File: src/rtl/cpub_bus_pkg.sv
// cpub_bus_pkg: shared bus-state enum, write-record type and window decode for the CPU B responder
package cpub_bus_pkg;

  typedef enum logic [1:0] {
    ST_IDLE,
    ST_ADDR,
    ST_DATA
  } bus_state_t;

  typedef struct packed {
    logic [15:0] addr;
    logic [7:0]  data;
  } wr_rec_t;

  // 17-bit compare so a window ending at 16'hFFFF cannot wrap to address 0
  function automatic logic in_window(input logic [15:0] addr, input logic [15:0] base,
                                     input int unsigned aw);
    logic [16:0] lo;
    logic [16:0] hi;
    lo = {1'b0, base};
    hi = lo + (17'd1 << aw) - 17'd1;
    return ({1'b0, addr} >= lo) && ({1'b0, addr} <= hi);
  endfunction

endpackage

File: src/rtl/cpub_rec_fifo.sv
// cpub_rec_fifo: synchronous FIFO with combinational head, simultaneous push/pop when full, drop flag
module cpub_rec_fifo #(
  parameter int DEPTH = 8,
  parameter int W     = 24
) (
  input  logic         i_clk,
  input  logic         i_rst_n,
  input  logic         i_push,
  input  logic [W-1:0] i_data,
  input  logic         i_ready,
  output logic         o_valid,
  output logic [W-1:0] o_data,
  output logic         o_drop
);
  localparam int PW = $clog2(DEPTH);

  logic [PW-1:0] r_wr_ptr;
  logic [PW-1:0] r_rd_ptr;
  logic [PW:0]   r_count;
  logic [W-1:0]  r_mem [DEPTH];
  logic          w_full;
  logic          w_pop;
  logic          w_wr;

  assign w_full  = r_count == (PW+1)'(DEPTH);
  assign o_valid = r_count != '0;
  assign o_data  = r_mem[r_rd_ptr];
  assign w_pop   = o_valid & i_ready;
  assign w_wr    = i_push & (~w_full | w_pop);
  assign o_drop  = i_push & w_full & ~w_pop;

  // pointers wrap naturally because DEPTH is a power of two
  always_ff @(posedge i_clk) begin
    if (!i_rst_n) begin
      r_wr_ptr <= '0;
      r_rd_ptr <= '0;
      r_count  <= '0;
      for (int i = 0; i < DEPTH; i++) r_mem[i] <= '0;
    end else begin
      if (w_wr) begin
        r_mem[r_wr_ptr] <= i_data;
        r_wr_ptr        <= r_wr_ptr + PW'(1);
      end
      if (w_pop) r_rd_ptr <= r_rd_ptr + PW'(1);
      if (w_wr && !w_pop) r_count <= r_count + (PW+1)'(1);
      else if (w_pop && !w_wr) r_count <= r_count - (PW+1)'(1);
    end
  end

endmodule

File: src/rtl/cpu_bus_responder.sv
// cpu_bus_responder: CPU B bus target with byte register file and write-record FIFO; CPUB_RESPONDER_TIMEOUT_EN adds a cycle watchdog
module cpu_bus_responder
  import cpub_bus_pkg::*;
#(
  parameter logic [15:0] BASE_ADDR  = 16'h1000,
  parameter int          AW         = 4,
  parameter int          FIFO_DEPTH = 8,
  parameter int          TIMEOUT    = 64
) (
  input  logic        XTAL_IN,
  input  logic        RESET_IN,
  input  logic        AS_IN,
  input  logic        E_IN,
  input  logic        RW_IN,
  input  logic [7:0]  P3_IN,
  input  logic [7:0]  P4_IN,
  output logic [7:0]  P3_OUT,
  output logic        P3_IOM,
  output logic        REC_VALID,
  input  logic        REC_READY,
  output logic [15:0] REC_ADDR,
  output logic [7:0]  REC_DATA,
  output logic        OVERFLOW,
  output logic        TIMEOUT_FLAG
);
  bus_state_t r_state;
  bus_state_t w_next;
  logic        r_as;
  logic        r_as_d;
  logic        r_e;
  logic        r_e_d;
  logic [15:0] r_addr;
  logic        r_rw;
  logic [7:0]  r_p3_out;
  logic        r_p3_iom;
  logic        r_overflow;
  logic [7:0]  r_regfile [2**AW];
  logic        w_as_rise;
  logic        w_e_rise;
  logic        w_e_fall;
  logic        w_in_win;
  logic        w_latch;
  logic        w_enter_data;
  logic        w_drive;
  logic        w_release;
  logic        w_push;
  logic        w_drop;
  logic        w_tmo;
  wr_rec_t     w_rec;
  wr_rec_t     w_head;

  assign w_as_rise = r_as & ~r_as_d;
  assign w_e_rise  = r_e & ~r_e_d;
  assign w_e_fall  = ~r_e & r_e_d;
  assign w_in_win  = in_window(r_addr, BASE_ADDR, AW);
  assign w_rec     = '{addr: r_addr, data: P3_IN};

`ifdef CPUB_RESPONDER_TIMEOUT_EN
  localparam int TW = $clog2(TIMEOUT + 1);
  logic [TW-1:0] r_tmo_cnt;
  logic          r_tmo_flag;

  assign w_tmo        = (r_state != ST_IDLE) && (r_tmo_cnt == TW'(TIMEOUT - 1));
  assign TIMEOUT_FLAG = r_tmo_flag;

  // watchdog counts every cycle spent outside IDLE; flag is sticky until reset
  always_ff @(posedge XTAL_IN) begin
    if (!RESET_IN) begin
      r_tmo_cnt  <= '0;
      r_tmo_flag <= 1'b0;
    end else begin
      r_tmo_cnt  <= (r_state == ST_IDLE || w_tmo) ? '0 : r_tmo_cnt + TW'(1);
      r_tmo_flag <= r_tmo_flag | w_tmo;
    end
  end
`else
  assign w_tmo        = 1'b0;
  assign TIMEOUT_FLAG = 1'b0;
`endif

  // sample strobes once and keep the previous sample for edge detection
  always_ff @(posedge XTAL_IN) begin
    if (!RESET_IN) begin
      r_as   <= 1'b0;
      r_as_d <= 1'b0;
      r_e    <= 1'b0;
      r_e_d  <= 1'b0;
      r_state <= ST_IDLE;
    end else begin
      r_as   <= AS_IN;
      r_as_d <= r_as;
      r_e    <= E_IN;
      r_e_d  <= r_e;
      r_state <= w_next;
    end
  end

  // next state plus one-cycle action strobes; a watchdog expiry overrides everything
  always_comb begin
    w_next       = r_state;
    w_latch      = 1'b0;
    w_enter_data = 1'b0;
    w_release    = 1'b0;
    w_push       = 1'b0;
    case (r_state)
      ST_IDLE: begin
        w_latch = w_as_rise;
        w_next  = w_as_rise ? ST_ADDR : ST_IDLE;
      end
      ST_ADDR: begin
        w_latch      = w_as_rise;
        w_enter_data = ~w_as_rise & w_e_rise;
        w_next       = w_enter_data ? ST_DATA : ST_ADDR;
      end
      ST_DATA: begin
        w_release = w_e_fall;
        w_push    = w_e_fall & ~r_rw & w_in_win;
        w_next    = w_e_fall ? ST_IDLE : ST_DATA;
      end
      default: w_next = ST_IDLE;
    endcase
    if (w_tmo) begin
      w_next       = ST_IDLE;
      w_latch      = 1'b0;
      w_enter_data = 1'b0;
      w_release    = 1'b1;
      w_push       = 1'b0;
    end
  end

  assign w_drive = w_enter_data & RW_IN & w_in_win;

  // address/direction capture, read-data drive and register file writes
  always_ff @(posedge XTAL_IN) begin
    if (!RESET_IN) begin
      r_addr     <= '0;
      r_rw       <= 1'b1;
      r_p3_out   <= '0;
      r_p3_iom   <= 1'b1;
      r_overflow <= 1'b0;
      for (int i = 0; i < 2**AW; i++) r_regfile[i] <= '0;
    end else begin
      if (w_latch) r_addr <= {P4_IN, P3_IN};
      if (w_enter_data) r_rw <= RW_IN;
      if (w_drive) r_p3_out <= r_regfile[r_addr[AW-1:0]];
      r_p3_iom <= w_drive ? 1'b0 : w_release ? 1'b1 : r_p3_iom;
      if (w_push) r_regfile[r_addr[AW-1:0]] <= P3_IN;
      r_overflow <= r_overflow | w_drop;
    end
  end

  cpub_rec_fifo #(
    .DEPTH(FIFO_DEPTH),
    .W    ($bits(wr_rec_t))
  ) u_fifo (
    .i_clk  (XTAL_IN),
    .i_rst_n(RESET_IN),
    .i_push (w_push),
    .i_data (w_rec),
    .i_ready(REC_READY),
    .o_valid(REC_VALID),
    .o_data (w_head),
    .o_drop (w_drop)
  );

  assign P3_OUT   = r_p3_out;
  assign P3_IOM   = r_p3_iom;
  assign REC_ADDR = w_head.addr;
  assign REC_DATA = w_head.data;
  assign OVERFLOW = r_overflow;

endmodule

File: config.mk
export PLATFORM = asap7
export DESIGN_NAME = cpu_bus_responder
export DESIGN_NICKNAME = d
export VERILOG_FILES = /design/src/rtl/cpub_bus_pkg.sv /design/src/rtl/cpub_rec_fifo.sv /design/src/rtl/cpu_bus_responder.sv
export SDC_FILE = /design/constraint.sdc
export NUM_CORES = 1
export LEC_CHECK = 0
export BUFFER_PORTS_ARGS = -buffer_cell BUFx2_ASAP7_75t_R
export CAP_MARGIN = 10
export CORE_AREA = 0.5 0.5 16.4 24.4
export CORNER = BC
export DETAILED_ROUTE_END_ITERATION = 10
export DIE_AREA = 0 0 16.9 24.9
export GPL_TIMING_DRIVEN = 0
export PLACE_DENSITY_LB_ADDON = 0.3
export SETUP_SLACK_MARGIN = 20.0
export SYNTH_ARGS = -nofsm -noshare
export SYNTH_HDL_FRONTEND = slang
export SYNTH_SLANG_ARGS = --single-unit
File: constraint.sdc
# times in ps, capacitances in fF
create_clock -name XTAL_IN -period 360 [get_ports XTAL_IN]
set_input_delay 72 -clock XTAL_IN [delete_from_list [all_inputs] [get_ports XTAL_IN]]
set_output_delay 72 -clock XTAL_IN [all_outputs]
set_load 0.5 [all_outputs]
==> impl_metrics.csv, run 1 <==
group,metric,value,unit
global_route,grt_max_degree,29,
sta,fin_crit,338,ps
clock_tree,clock-sinks,366,
drt,drt_iter0_markers,416,
logic_synthesis,ys_types,36,
clock_tree,clock_path_buffers,3,
setup_path,path_delay_family,"buffers and inverters",
sta,slew_violations,0,
setup_path,reg2reg_to,"r_regfile[14][3]$_SDFFCE_PN0P_",
setup_path,criticalPathCategory,"flop to primary output",
setup_path,crit_path_max_incr_delay,37,ps
pwr,clkPwrFrac,33.0,%
floorplanning,coreArea,376,um2
drt,finalWirelength,5.81,mm
logic_synthesis,synth_nets,1878,
setup_path,worstSetupEndpointType,"primary output",
place,port_buffers,47,
sta,hold_violations,0,
finish,fillers,1978,
logic_synthesis,synth-simple-area-share,24.2,%
setup_path,worstPathRequired,288,ps
floorplanning,dieHeight,24.9,um
clock_tree,cts_tree,"built",
sta,fin_setup_tns,0,ps
floorplanning,start_util,64.0,%
outcome,outcome,"completed",
logic_synthesis,ys_dominant_reg_cell,"DFFHQNx1",
drt,dr_total_vias,17400,
sta,setup_slack,21.9,ps
pwr,p_sw,0.000969,W
clock_tree,clk_latency,70,ps
pwr,p_per_area,13500,nW/um2
finish,finish.utilization,68.4,%
setup_path,critPathBufInv,5,
global_route,overflow,0,
clock_tree,numCtsBuffers,18,
place,dpl.hpwl,4.31,mm
logic_synthesis,synth_comb_area_leader,"simple AND/OR/NAND/NOR gates",
drt,firstDrtPassIters,4,
sta,finalSetupViolations,0,
finish,syn2layout_area_growth,6.98,%
pwr,swShare,28.0,%
setup_path,rr_startpoint,"r_addr[1]$_SDFFE_PN0P_",
logic_synthesis,netlist_area,240,um2
drt,vias_per_cell,8.25,
place,gp_congestion,0.661,
sta,max-slew-margin-rel,71.1,%
global_route,grt_pass1_vias,16000,
drt,ant_nets,0,
logic_synthesis,syn_area_per_cell,0.130,um2
hold_path,hp-class,"input pin to flop",
sta,worst_slew_pin_slew,92.6,ps
clock_tree,h-tree-depth,1,
pwr,pwr-share-seq,45.8,%
pwr,internal_power,0.00250,W
logic_synthesis,ys_async_sr_fraction,0,%
pwr,vdd_drop_max,9.11,mV
setup_path,path_depth,8,
floorplanning,die_area,421,um2
clock_tree,cts_setup_buffers,0,
setup_path,worst-path-max-fanout,10,
place,dp_slack,66.2,ps
logic_synthesis,synth.largest_area_cell,"DFFHQNx1",
job,maxCapViolCount,0,
clock_tree,clock-root-buffer,"BUFx8",
finish,drive_gt1_share,27.9,%
logic_synthesis,ys_warn_count,1,
pwr,power_leakage,178,nW
logic_synthesis,ys_seq_area_share,44.4,%
sta,skew,8.36,ps
setup_path,worstPathArrival,266,ps
setup_path,reg2reg_setup_slack,87,ps
pwr,pwr-share-comb,21.2,%
floorplanning,chipWidth,16.9,um
sta,rsz0062_at_grt,"yes",
clock_tree,clkTransAtPathRegs,20,ps
floorplanning,io_pins,58,
drt,drc_errors,0,
global_route,grt_pass1_wl,8.59,mm
finish,num_antenna_cells,0,
sta,fin_crit_sh,93.9,%
floorplanning,rows,88,
logic_synthesis,synthAdderAreaFrac,0.0849,%
logic_synthesis,synth_compound_area_share,21.9,%
setup_path,critPathCapture,"REC_DATA[2]",
sta,fmax,2960,MHz
logic_synthesis,synth.top_cell.area_share,44.4,%
setup_path,reg2reg_depth,8,
setup_path,start_kind,"flop",
setup_path,critical_path.cell_chain,"BUFx2 > INVx3 > BUFx4f > BUFx4f > AOI21x1 > AO21x1 > OA21x2 > BUFx2",
global_route,grt.total_usage,16.4,%
logic_synthesis,synth_seq_cells,366,
finish,nets,1945,
drt,wl_per_cell,2.76,um
logic_synthesis,synth_top_cells_by_area,"DFFHQNx1, OA211x2, NAND2x1",
setup_path,crit_path_top_delay_cell,"DFFHQNx1",
clock_tree,ctsHoldBuffers,0,
logic_synthesis,synth_xor_area_share,0.400,%
logic_synthesis,synthCells,1855,
==> cells by family after synthesis <==
logic type               Yosys count
adder cells (fa/ha/maj)            1
AO/OA/AOI/OAI                    487
flip-flops                       366
AND/OR/NAND/NOR                  633
other                              1
buffers and inverters            361
XOR/XNOR                           6
==> cells in the mapped netlist (4+ instances only) <==
cell type  instances
AOI21x1           16
OA211x2          200
AND3x1           144
NAND2x2            4
NOR2x1            60
AND5x2             6
BUFx2            125
OAI21x1           58
BUFx3             14
INVx1            207
BUFx6f            11
OA21x2            29
AO21x1           131
AO32x1            49
AND4x1             9
OR3x1            111
AND2x2            48
NAND2x1          220
NOR2x2            10
OR4x1              9
DFFHQNx1         366
XNOR2x2            5
OR5x1              5
==> flip-flops by register name (all words and copies together) (netlist names), named ones only <==
register	count
r_regfile	128
P3_OUT	8
r_state	2
u_fifo.r_count	4
P3_IOM	1
r_addr	16
r_rw	1
OVERFLOW	1
r_e	1
u_fifo.r_mem	192
r_e_d	1
r_as	1
u_fifo.r_wr_ptr	3
u_fifo.r_rd_ptr	3
r_as_d	1
==> cell type report <==
type | instances | area, um2 | area share (%)
Clock buffer | 28 | 7.73 | 3.00
Multi-Input combinational cell | 1127 | 112 | 43.5
Tie cell | 1 | 0.0437 | 0.0170
Buffer | 153 | 12.8 | 4.99
Sequential cell | 366 | 107 | 41.5
Clock inverter | 2 | 0.204 | 0.0794
Tap cell | 176 | 5.13 | 2.00
Timing Repair Buffer | 47 | 3.43 | 1.33
Inverter | 208 | 9.20 | 3.58
==> worst reg2reg max path, stage delays in order (launching register included) <==
cell and delay, ps:
DFFHQNx1 37, BUFx3 19, BUFx2 31, BUFx3 28
INVx1 36, AND2x2 37, NAND3x1 39, AND3x1 24
AO21x1 12
==> power by group through the flow <==
stage	sequential [W]	clock [W]	combinational, W
2_1_floorplan	0.00164	0	0.000576
3_3_place_gp	0.00164	0	0.000707
3_5_place_dp	0.00164	0	0.000715
4_1_cts	0.00159	0.00114	0.000720
5_1_grt	0.00159	0.00118	0.000751
6_report	0.00159	0.00114	0.000734
==> cells in the final DEF, fill, tap and decap left out, drive strengths merged <==
master,count
NAND2,224
AND3,144
AO221,2
AO32,49
NOR3,1
XNOR2,5
OA21,29
OR2,2
AOI21,16
DFFHQN,366
XOR2,1
AND5,8
OR4,9
FA,1
NOR2,70
INV,210
AND4,9
TIELO,1
OAI21,58
AO22,1
OR3,111
AO21,131
OR5,5
OA211,200
AND2,48
NAND3,2
BUF,228
AO33,1
==> worst min-delay path by stage <==
stage,endpoint,start,cells past startpoint,slack [ps]
final,r_e$_SDFF_PN0_,E_IN,2,17
after global routing,r_e$_SDFF_PN0_,E_IN,2,13
after CTS,r_e$_SDFF_PN0_,E_IN,2,13
after detailed placement,u_fifo.r_mem[7][20]$_SDFFCE_PN0P_,u_fifo.r_mem[7][20]$_SDFFCE_PN0P_,1,37
after global placement,u_fifo.r_mem[3][20]$_SDFFCE_PN0P_,u_fifo.r_mem[3][20]$_SDFFCE_PN0P_,1,36
after floorplan,u_fifo.r_mem[3][20]$_SDFFCE_PN0P_,u_fifo.r_mem[3][20]$_SDFFCE_PN0P_,1,35
==> per-layer routing <==
| metal | up-vias | wire (um) | track usage (%) |
|---|---|---|---|
| M5 | 4 | 351 | 6.58 |
| M7 | - | 14 | 0.375 |
| M1 | 6468 | - | - |
| M3 | 1186 | 3300 | 39.5 |
| M6 | 4 | 0 | 0.0311 |
| M4 | 217 | 475 | 1.43 |
| M2 | 9512 | 1660 | 30.6 |
==> metrics by stage <==
step / hold WS (ps) / power (W) / cells / instance area (um2)
2_1_floorplan: 35.4 / 0.00221 / 1855 / 240
3_3_place_gp: 36.4 / 0.00235 / 2078 / 249
3_5_place_dp: 36.6 / 0.00236 / 2078 / 249
4_1_cts: 13.3 / 0.00345 / 2108 / 257
5_1_grt: 12.8 / 0.00352 / 2108 / 257
6_report: 16.8 / 0.00347 / 2108 / 257
==> repair_timing <==
| action | 4_1_cts | 5_1_grt |
|---|---|---|
| endpoints found under the setup margin | 17 | 22 |
| gates resized for setup | 6 | 9 |
| endpoints found under the hold margin | 0 | 0 |
(Power assumes the default switching activity.)
==> run 2, diff against run 1 <==
--- a/config.mk
+++ b/config.mk
@@ -5,14 +5,16 @@
 export SDC_FILE = /design/constraint.sdc
 export NUM_CORES = 1
 export LEC_CHECK = 0
+export ABC_AREA = 1
 export BUFFER_PORTS_ARGS = -buffer_cell BUFx2_ASAP7_75t_R
 export CAP_MARGIN = 10
-export CORE_AREA = 0.5 0.5 16.4 24.4
+export CORE_AREA = 0.5 0.5 16.2 24.2
 export CORNER = BC
+export CTS_CLUSTER_DIAMETER = 10
 export DETAILED_ROUTE_END_ITERATION = 10
-export DIE_AREA = 0 0 16.9 24.9
+export DIE_AREA = 0 0 16.7 24.7
 export GPL_TIMING_DRIVEN = 0
-export PLACE_DENSITY_LB_ADDON = 0.3
+export PLACE_DENSITY = 0.84
 export SETUP_SLACK_MARGIN = 20.0
 export SYNTH_ARGS = -nofsm -noshare
 export SYNTH_HDL_FRONTEND = slang
==> run 2 against run 1 <==
  * Critical path depth fell by 1
  * Clock skew fell by 0.64 ps
  * Largest cell class unchanged
  * Design area fell by 1.7%
  * Die area fell by 2.0%
  * Combinational power fell by 22%
  * Fmax rose by 1.2%
  * Clock power barely moved
==> impl_metrics.csv, run 2 <==
group,metric,value,unit
outcome,outcome,"completed",
pwr,power_leakage,145,nW
floorplanning,start_util,64.2,%
logic_synthesis,synthCells,1642,
clock_tree,ctsHoldBuffers,0,
logic_synthesis,ys_seq_area_share,45.2,%
logic_synthesis,synth_nets,1665,
floorplanning,coreArea,368,um2
logic_synthesis,ys_dominant_reg_cell,"DFFHQNx1",
setup_path,worstPathArrival,262,ps
sta,slew_violations,0,
setup_path,rr_startpoint,"r_state[1]$_SDFF_PN0_",
finish,num_antenna_cells,0,
finish,nets,1732,
pwr,p_per_area,12900,nW/um2
sta,fin_crit,334,ps
finish,finish.utilization,68.7,%
logic_synthesis,synth_seq_cells,366,
pwr,clkPwrFrac,34.0,%
floorplanning,io_pins,58,
clock_tree,cts_tree,"built",
drt,wl_per_cell,2.60,um
clock_tree,h-tree-depth,1,
sta,whs,15.1,ps
setup_path,start_kind,"flop",
global_route,grt_max_degree,31,
sta,finalSetupViolations,0,
sta,rsz0062_at_grt,"no",
sta,setup_slack,25.8,ps
setup_path,reg2reg_setup_slack,101,ps
logic_synthesis,syn_area_per_cell,0.144,um2
drt,dr_total_vias,14900,
sta,worst_slew_pin_slew,107,ps
job,maxCapViolCount,0,
setup_path,critPathCapture,"REC_ADDR[1]",
pwr,p_sw,0.000922,W
drt,drt_iter0_markers,298,
floorplanning,rows,87,
floorplanning,dieHeight,24.7,um
logic_synthesis,ys_warn_count,1,
drt,finalWirelength,4.93,mm
drt,firstDrtPassIters,4,
finish,syn2layout_area_growth,7.05,%
setup_path,worst-path-max-fanout,10,
logic_synthesis,yosys-top-cells-count,"DFFHQNx1, AO21x1, INVx1, OAI22x1",
sta,fin_crit_sh,92.8,%
hold_path,hp-class,"input pin to flop",
setup_path,worstSetupEndpointType,"primary output",
logic_synthesis,synth.top_cell.area_share,45.2,%
pwr,vdd_drop_max,13.0,mV
sta,fin_setup_tns,0,ps
global_route,grt.total_usage,14.4,%
drt,drc_errors,0,
logic_synthesis,netlist_area,236,um2
clock_tree,clock_path_buffers,3,
pwr,swShare,28.3,%
logic_synthesis,ys_async_sr_fraction,0,%
sta,skew,7.72,ps
global_route,overflow,0,
pwr,pwr-share-seq,48.4,%
finish,multiInputGateArea,111,um2
setup_path,worstPathRequired,288,ps
finish,reg_top3,"u_fifo.r_mem: 192 flops, r_regfile: 128 flops, r_addr: 16 flops",
finish,largest_reg_flops,192,
sta,max-slew-margin-rel,66.6,%
finish,drive_gt1_share,16.0,%
clock_tree,numCtsBuffers,18,
place,gp_congestion,0.622,
pwr,pwr-share-comb,17.6,%
sta,hold_violations,0,
setup_path,reg2reg_depth,8,
global_route,grt_pass1_vias,14100,
floorplanning,chipWidth,16.7,um
clock_tree,clock-root-buffer,"BUFx8",
sta,fmax,2990,MHz
drt,ant_nets,0,
place,port_buffers,47,
finish,seq_area,107,um2
place,dpl.hpwl,3.87,mm
logic_synthesis,yosys.cell_count.top_type,"DFFHQNx1",
clock_tree,clkTransAtPathRegs,17,ps
pwr,internal_power,0.00233,W
global_route,grt_pass1_wl,7.57,mm
drt,vias_per_cell,7.87,
finish,fillers,1792,
logic_synthesis,synth.largest_area_cell,"DFFHQNx1",
clock_tree,cts_setup_buffers,0,
clock_tree,clk_latency,69,ps
setup_path,reg2reg_to,"r_regfile[11][2]$_SDFFCE_PN0P_",
floorplanning,die_area,412,um2
logic_synthesis,synth_top_cells_by_area,"DFFHQNx1, OAI22x1, AO21x1",
setup_path,criticalPathCategory,"flop to primary output",
logic_synthesis,ys_types,32,
clock_tree,clock-sinks,366,
clock_tree,post_cts_resized,1,
finish,top_register,"u_fifo.r_mem",
finish,final_common_cell,"DFFHQNx1",
finish,final_cell_mix,"DFFHQNx1, AO21x1, INVx1, OAI22x1, BUFx2",
place,dp_slack,92.3,ps
==> run 2: how the worst min path moves through the flow <==
stage                                                 start                                 to  slack (ps)  cells past startpoint
after floorplan           u_fifo.r_mem[7][10]$_SDFFCE_PN0P_  u_fifo.r_mem[7][10]$_SDFFCE_PN0P_          33                      1
after global placement       r_regfile[11][0]$_SDFFCE_PN0P_     r_regfile[11][0]$_SDFFCE_PN0P_          34                      1
after detailed placement      r_regfile[3][0]$_SDFFCE_PN0P_      r_regfile[3][0]$_SDFFCE_PN0P_          34                      1
after CTS                                              E_IN                     r_e$_SDFF_PN0_          12                      2
after global routing                                   E_IN                     r_e$_SDFF_PN0_          10                      2
final                                                  E_IN                     r_e$_SDFF_PN0_          15                      2
==> run 2: metal layers <==
layer  GRT usage [%]  wire (um)  vias up
M7             0.203          8        -
M6                 0          0        2
M5              3.56        159        2
M4              1.77        310      116
M3              34.4       2820      715
M2              28.9       1630     8339
M1                 -          -     5740
==> run 2: cell families after synthesis <==
kind of cell	count (synthesis)	share of synthesized area (%)
buffers and inverters	316	7.71
DFF	366	45.2
AOI/OAI and AO/OA	646	31.7
adders and majority gates	1	0.0864
other	1	0.0185
and+or+nand+nor	312	15.3
==> run 2: per-stage QoR <==
| step | cell area, um2 | power (W) | instances |
|---|---|---|---|
| after floorplan | 236 | 0.00210 | 1642 |
| after global placement | 245 | 0.00219 | 1863 |
| after detailed placement | 245 | 0.00220 | 1863 |
| after CTS | 253 | 0.00326 | 1894 |
| after global routing | 253 | 0.00332 | 1894 |
| final | 253 | 0.00326 | 1894 |
==> run 2: power by group through the flow <==
stage / Combinational, W / Sequential, W / Clock, W
2_1_floorplan: 0.000466 / 0.00163 / 0
3_3_place_gp: 0.000561 / 0.00163 / 0
3_5_place_dp: 0.000567 / 0.00163 / 0
4_1_cts: 0.000568 / 0.00158 / 0.00111
5_1_grt: 0.000594 / 0.00158 / 0.00115
6_report: 0.000572 / 0.00158 / 0.00111
==> run 2: critical path, stage by stage (launching register included) <==
cell	delay [ps]
DFFHQNx1	49
BUFx2	30
BUFx2	31
AO21x1	22
AO21x1	16
AO21x1	17
NAND2x1	10
BUFx2	13
==> run 2: cell type report <==
cell class / instances / share of cell area [%]
tie: 1 / 0.0173
buffer: 117 / 3.70
timing repair buffer: 47 / 1.35
clock inverter: 8 / 0.479
tap: 174 / 2.01
multi-input combinational: 959 / 44.0
sequential: 366 / 42.2
inverter: 199 / 3.53
clock buffer: 23 / 2.72
==> run 3, diff against run 2 <==
--- a/config.mk
+++ b/config.mk
@@ -14,7 +14,7 @@
 export DETAILED_ROUTE_END_ITERATION = 10
 export DIE_AREA = 0 0 16.7 24.7
 export GPL_TIMING_DRIVEN = 0
-export PLACE_DENSITY = 0.84
+export PLACE_DENSITY = 0.94
 export SETUP_SLACK_MARGIN = 20.0
 export SYNTH_ARGS = -nofsm -noshare
 export SYNTH_HDL_FRONTEND = slang
==> run 3 against run 2 <==
  * Setup slack better by 3.0 ps
  * Sequential power about the same
  * Clock skew up 4.9 ps
  * Sequential share of layout area up 0.22 points
  * First-iteration DRC count down 9.7%
  * Global-route usage down 0.19 points
  * Worst hold slack worse by 7.6 ps
  * Fmax up 0.90%
  * Critical path type unchanged
  * Largest cell class unchanged
==> impl_metrics.csv, run 3 (synthesis gave the netlist of run 2 again) <==
group,metric,value,unit
setup_path,crit_path_top_delay_cell,"DFFHQNx1",
finish,drive_gt1_share,15.9,%
sta,skew,12.7,ps
setup_path,worst-path-max-fanout,10,
drt,drc_errors,0,
finish,top_register,"u_fifo.r_mem",
sta,hold_violations,0,
place,gp_congestion,0.639,
setup_path,critical_path.cell_chain,"INVx2 > BUFx2 > BUFx2 > OAI21x1 > AO21x1 > NAND2x1 > BUFx2",
clock_tree,h-tree-depth,1,
drt,dr_total_vias,15100,
drt,firstDrtPassIters,6,
sta,worst_slew_pin_slew,101,ps
setup_path,criticalPathCategory,"flop to primary output",
hold_path,holdCritStartpoint,"AS_IN",
floorplanning,start_util,64.2,%
setup_path,crit_path_max_incr_delay,49,ps
finish,largest_reg_flops,192,
place,placed_area,245,um2
setup_path,start_kind,"flop",
setup_path,worstSetupEndpointType,"primary output",
floorplanning,io_pins,58,
finish,final_cells,1893,
pwr,vdd_drop_max,9.39,mV
sta,fin_crit,331,ps
global_route,grt_max_degree,30,
outcome,outcome,"completed",
global_route,overflow,0,
global_route,grt.total_usage,14.2,%
global_route,m4_usage,1.46,%
pwr,power_leakage,144,nW
floorplanning,coreArea,368,um2
finish,fillers,1652,
drt,wl_per_cell,2.59,um
clock_tree,cts_tree,"built",
place,port_buffers,47,
setup_path,rr_startpoint,"r_e$_SDFF_PN0_",
floorplanning,dieHeight,24.7,um
finish,final_cell_mix,"DFFHQNx1, AO21x1, INVx1, OAI22x1, BUFx2",
clock_tree,clock_path_buffers,3,
drt,ant_nets,0,
finish,nets,1731,
pwr,internal_power,0.00227,W
clock_tree,clock-root-buffer,"BUFx8",
setup_path,critPathBufInv,4,
clock_tree,clock-sinks,366,
floorplanning,rows,87,
sta,slew_violations,0,
finish,num_antenna_cells,0,
setup_path,worstPathArrival,259,ps
global_route,grt_pass1_wl,7.52,mm
global_route,m2_usage,28.0,%
finish,final_common_cell,"DFFHQNx1",
sta,rsz0062_at_grt,"no",
hold_path,hp-class,"input pin to flop",
finish,syn2layout_area_growth,6.49,%
drt,drt_iter0_markers,269,
global_route,grt_pass1_vias,14100,
pwr,pwr-share-comb,18.1,%
sta,fin_crit_sh,92.0,%
global_route,grt.busiest_layer,"M3",
clock_tree,clkTransAtPathRegs,29,ps
sta,fmax,3020,MHz
global_route,grt_util_m3,34.7,%
clock_tree,cts_setup_buffers,0,
place,dpl.hpwl,3.80,mm
sta,finalSetupViolations,0,
clock_tree,numCtsBuffers,17,
drt,finalWirelength,4.90,mm
pwr,clkPwrFrac,32.2,%
finish,finish.utilization,68.4,%
clock_tree,clk_latency,73,ps
pwr,swShare,28.3,%
finish,reg_top3,"u_fifo.r_mem: 192 flops, r_regfile: 128 flops, r_addr: 16 flops",
sta,max-slew-margin-rel,68.4,%
floorplanning,chipWidth,16.7,um
drt,vias_per_cell,7.99,
setup_path,worstPathRequired,288,ps
place,placedCellCount,1863,
floorplanning,die_area,412,um2
setup_path,path_delay_family,"buffers and inverters",
setup_path,crit_path_frequent_cell,"BUFx2",
pwr,pwr-share-seq,49.7,%
pwr,p_per_area,12600,nW/um2
pwr,p_sw,0.000897,W
sta,fin_setup_tns,0,ps
job,maxCapViolCount,0,
finish,final_cell_area,252,um2
pwr,p_total,0.00317,W
## run 3: area by class of cell
cell class	count	area [um2]	share of cell area [%]
buffer	117	9.32	3.70
clock buffer	26	6.40	2.54
clock inverter	4	0.394	0.156
inverter	199	8.92	3.55
multi-input combinational	959	111	44.2
sequential	366	107	42.4
tap	174	5.07	2.02
tie	1	0.0437	0.0174
timing repair buffer	47	3.43	1.36
## run 3: power by group through the flow
stage	combinational (W)	clock, W	sequential (W)
finish	0.000573	0.00102	0.00158
global route	0.000591	0.00105	0.00158
CTS	0.000569	0.00102	0.00158
detailed placement	0.000567	0	0.00163
global placement	0.000558	0	0.00163
floorplan	0.000466	0	0.00163
## run 3: per-stage QoR
step | hold slack, ps | worst slack, ps
2_1_floorplan | 33.4 | 123
3_3_place_gp | 34.0 | 95.5
3_5_place_dp | 34.4 | 94.3
4_1_cts | 11.7 | 20.0
5_1_grt | 7.34 | 20.7
6_report | 7.51 | 28.7
## run 3: what timing repair did
action / CTS / global route
hold buffers: 0 / 0
gates resized for setup: 0 / 2
endpoints found under the setup margin: 0 / 13
## run 3: path summary, 6_finish.rpt
| path | end | slack (ps) | depth (start not counted) |
|---|---|---|---|
| min reg2reg | r_regfile[11][0]$_SDFFCE_PN0P_ | 34 | 1 |
| max | REC_DATA[4] | 29 | 7 |
| min | r_as$_SDFF_PN0_ | 8 | 2 |
| max reg2reg | r_regfile[11][2]$_SDFFCE_PN0P_ | 95 | 9 |
## run 3: metal layers
metal / routed length (um) / vias to the layer above
M7: 0 / -
M6: 0 / 0
M5: 168 / 0
M4: 382 / 116
M3: 2860 / 864
M2: 1490 / 8417
M1: - / 5737
## run 3: worst register-to-register path, stage delays in order (launching register included)
cell and delay [ps]:
DFFHQNx1 52, INVx3 14, NOR2x2 10, NAND2x2 15
NOR2x2 16, NAND2x1 28, NOR2x2 21, NAND2x1 31
OAI21x1 36, OAI22x1 19
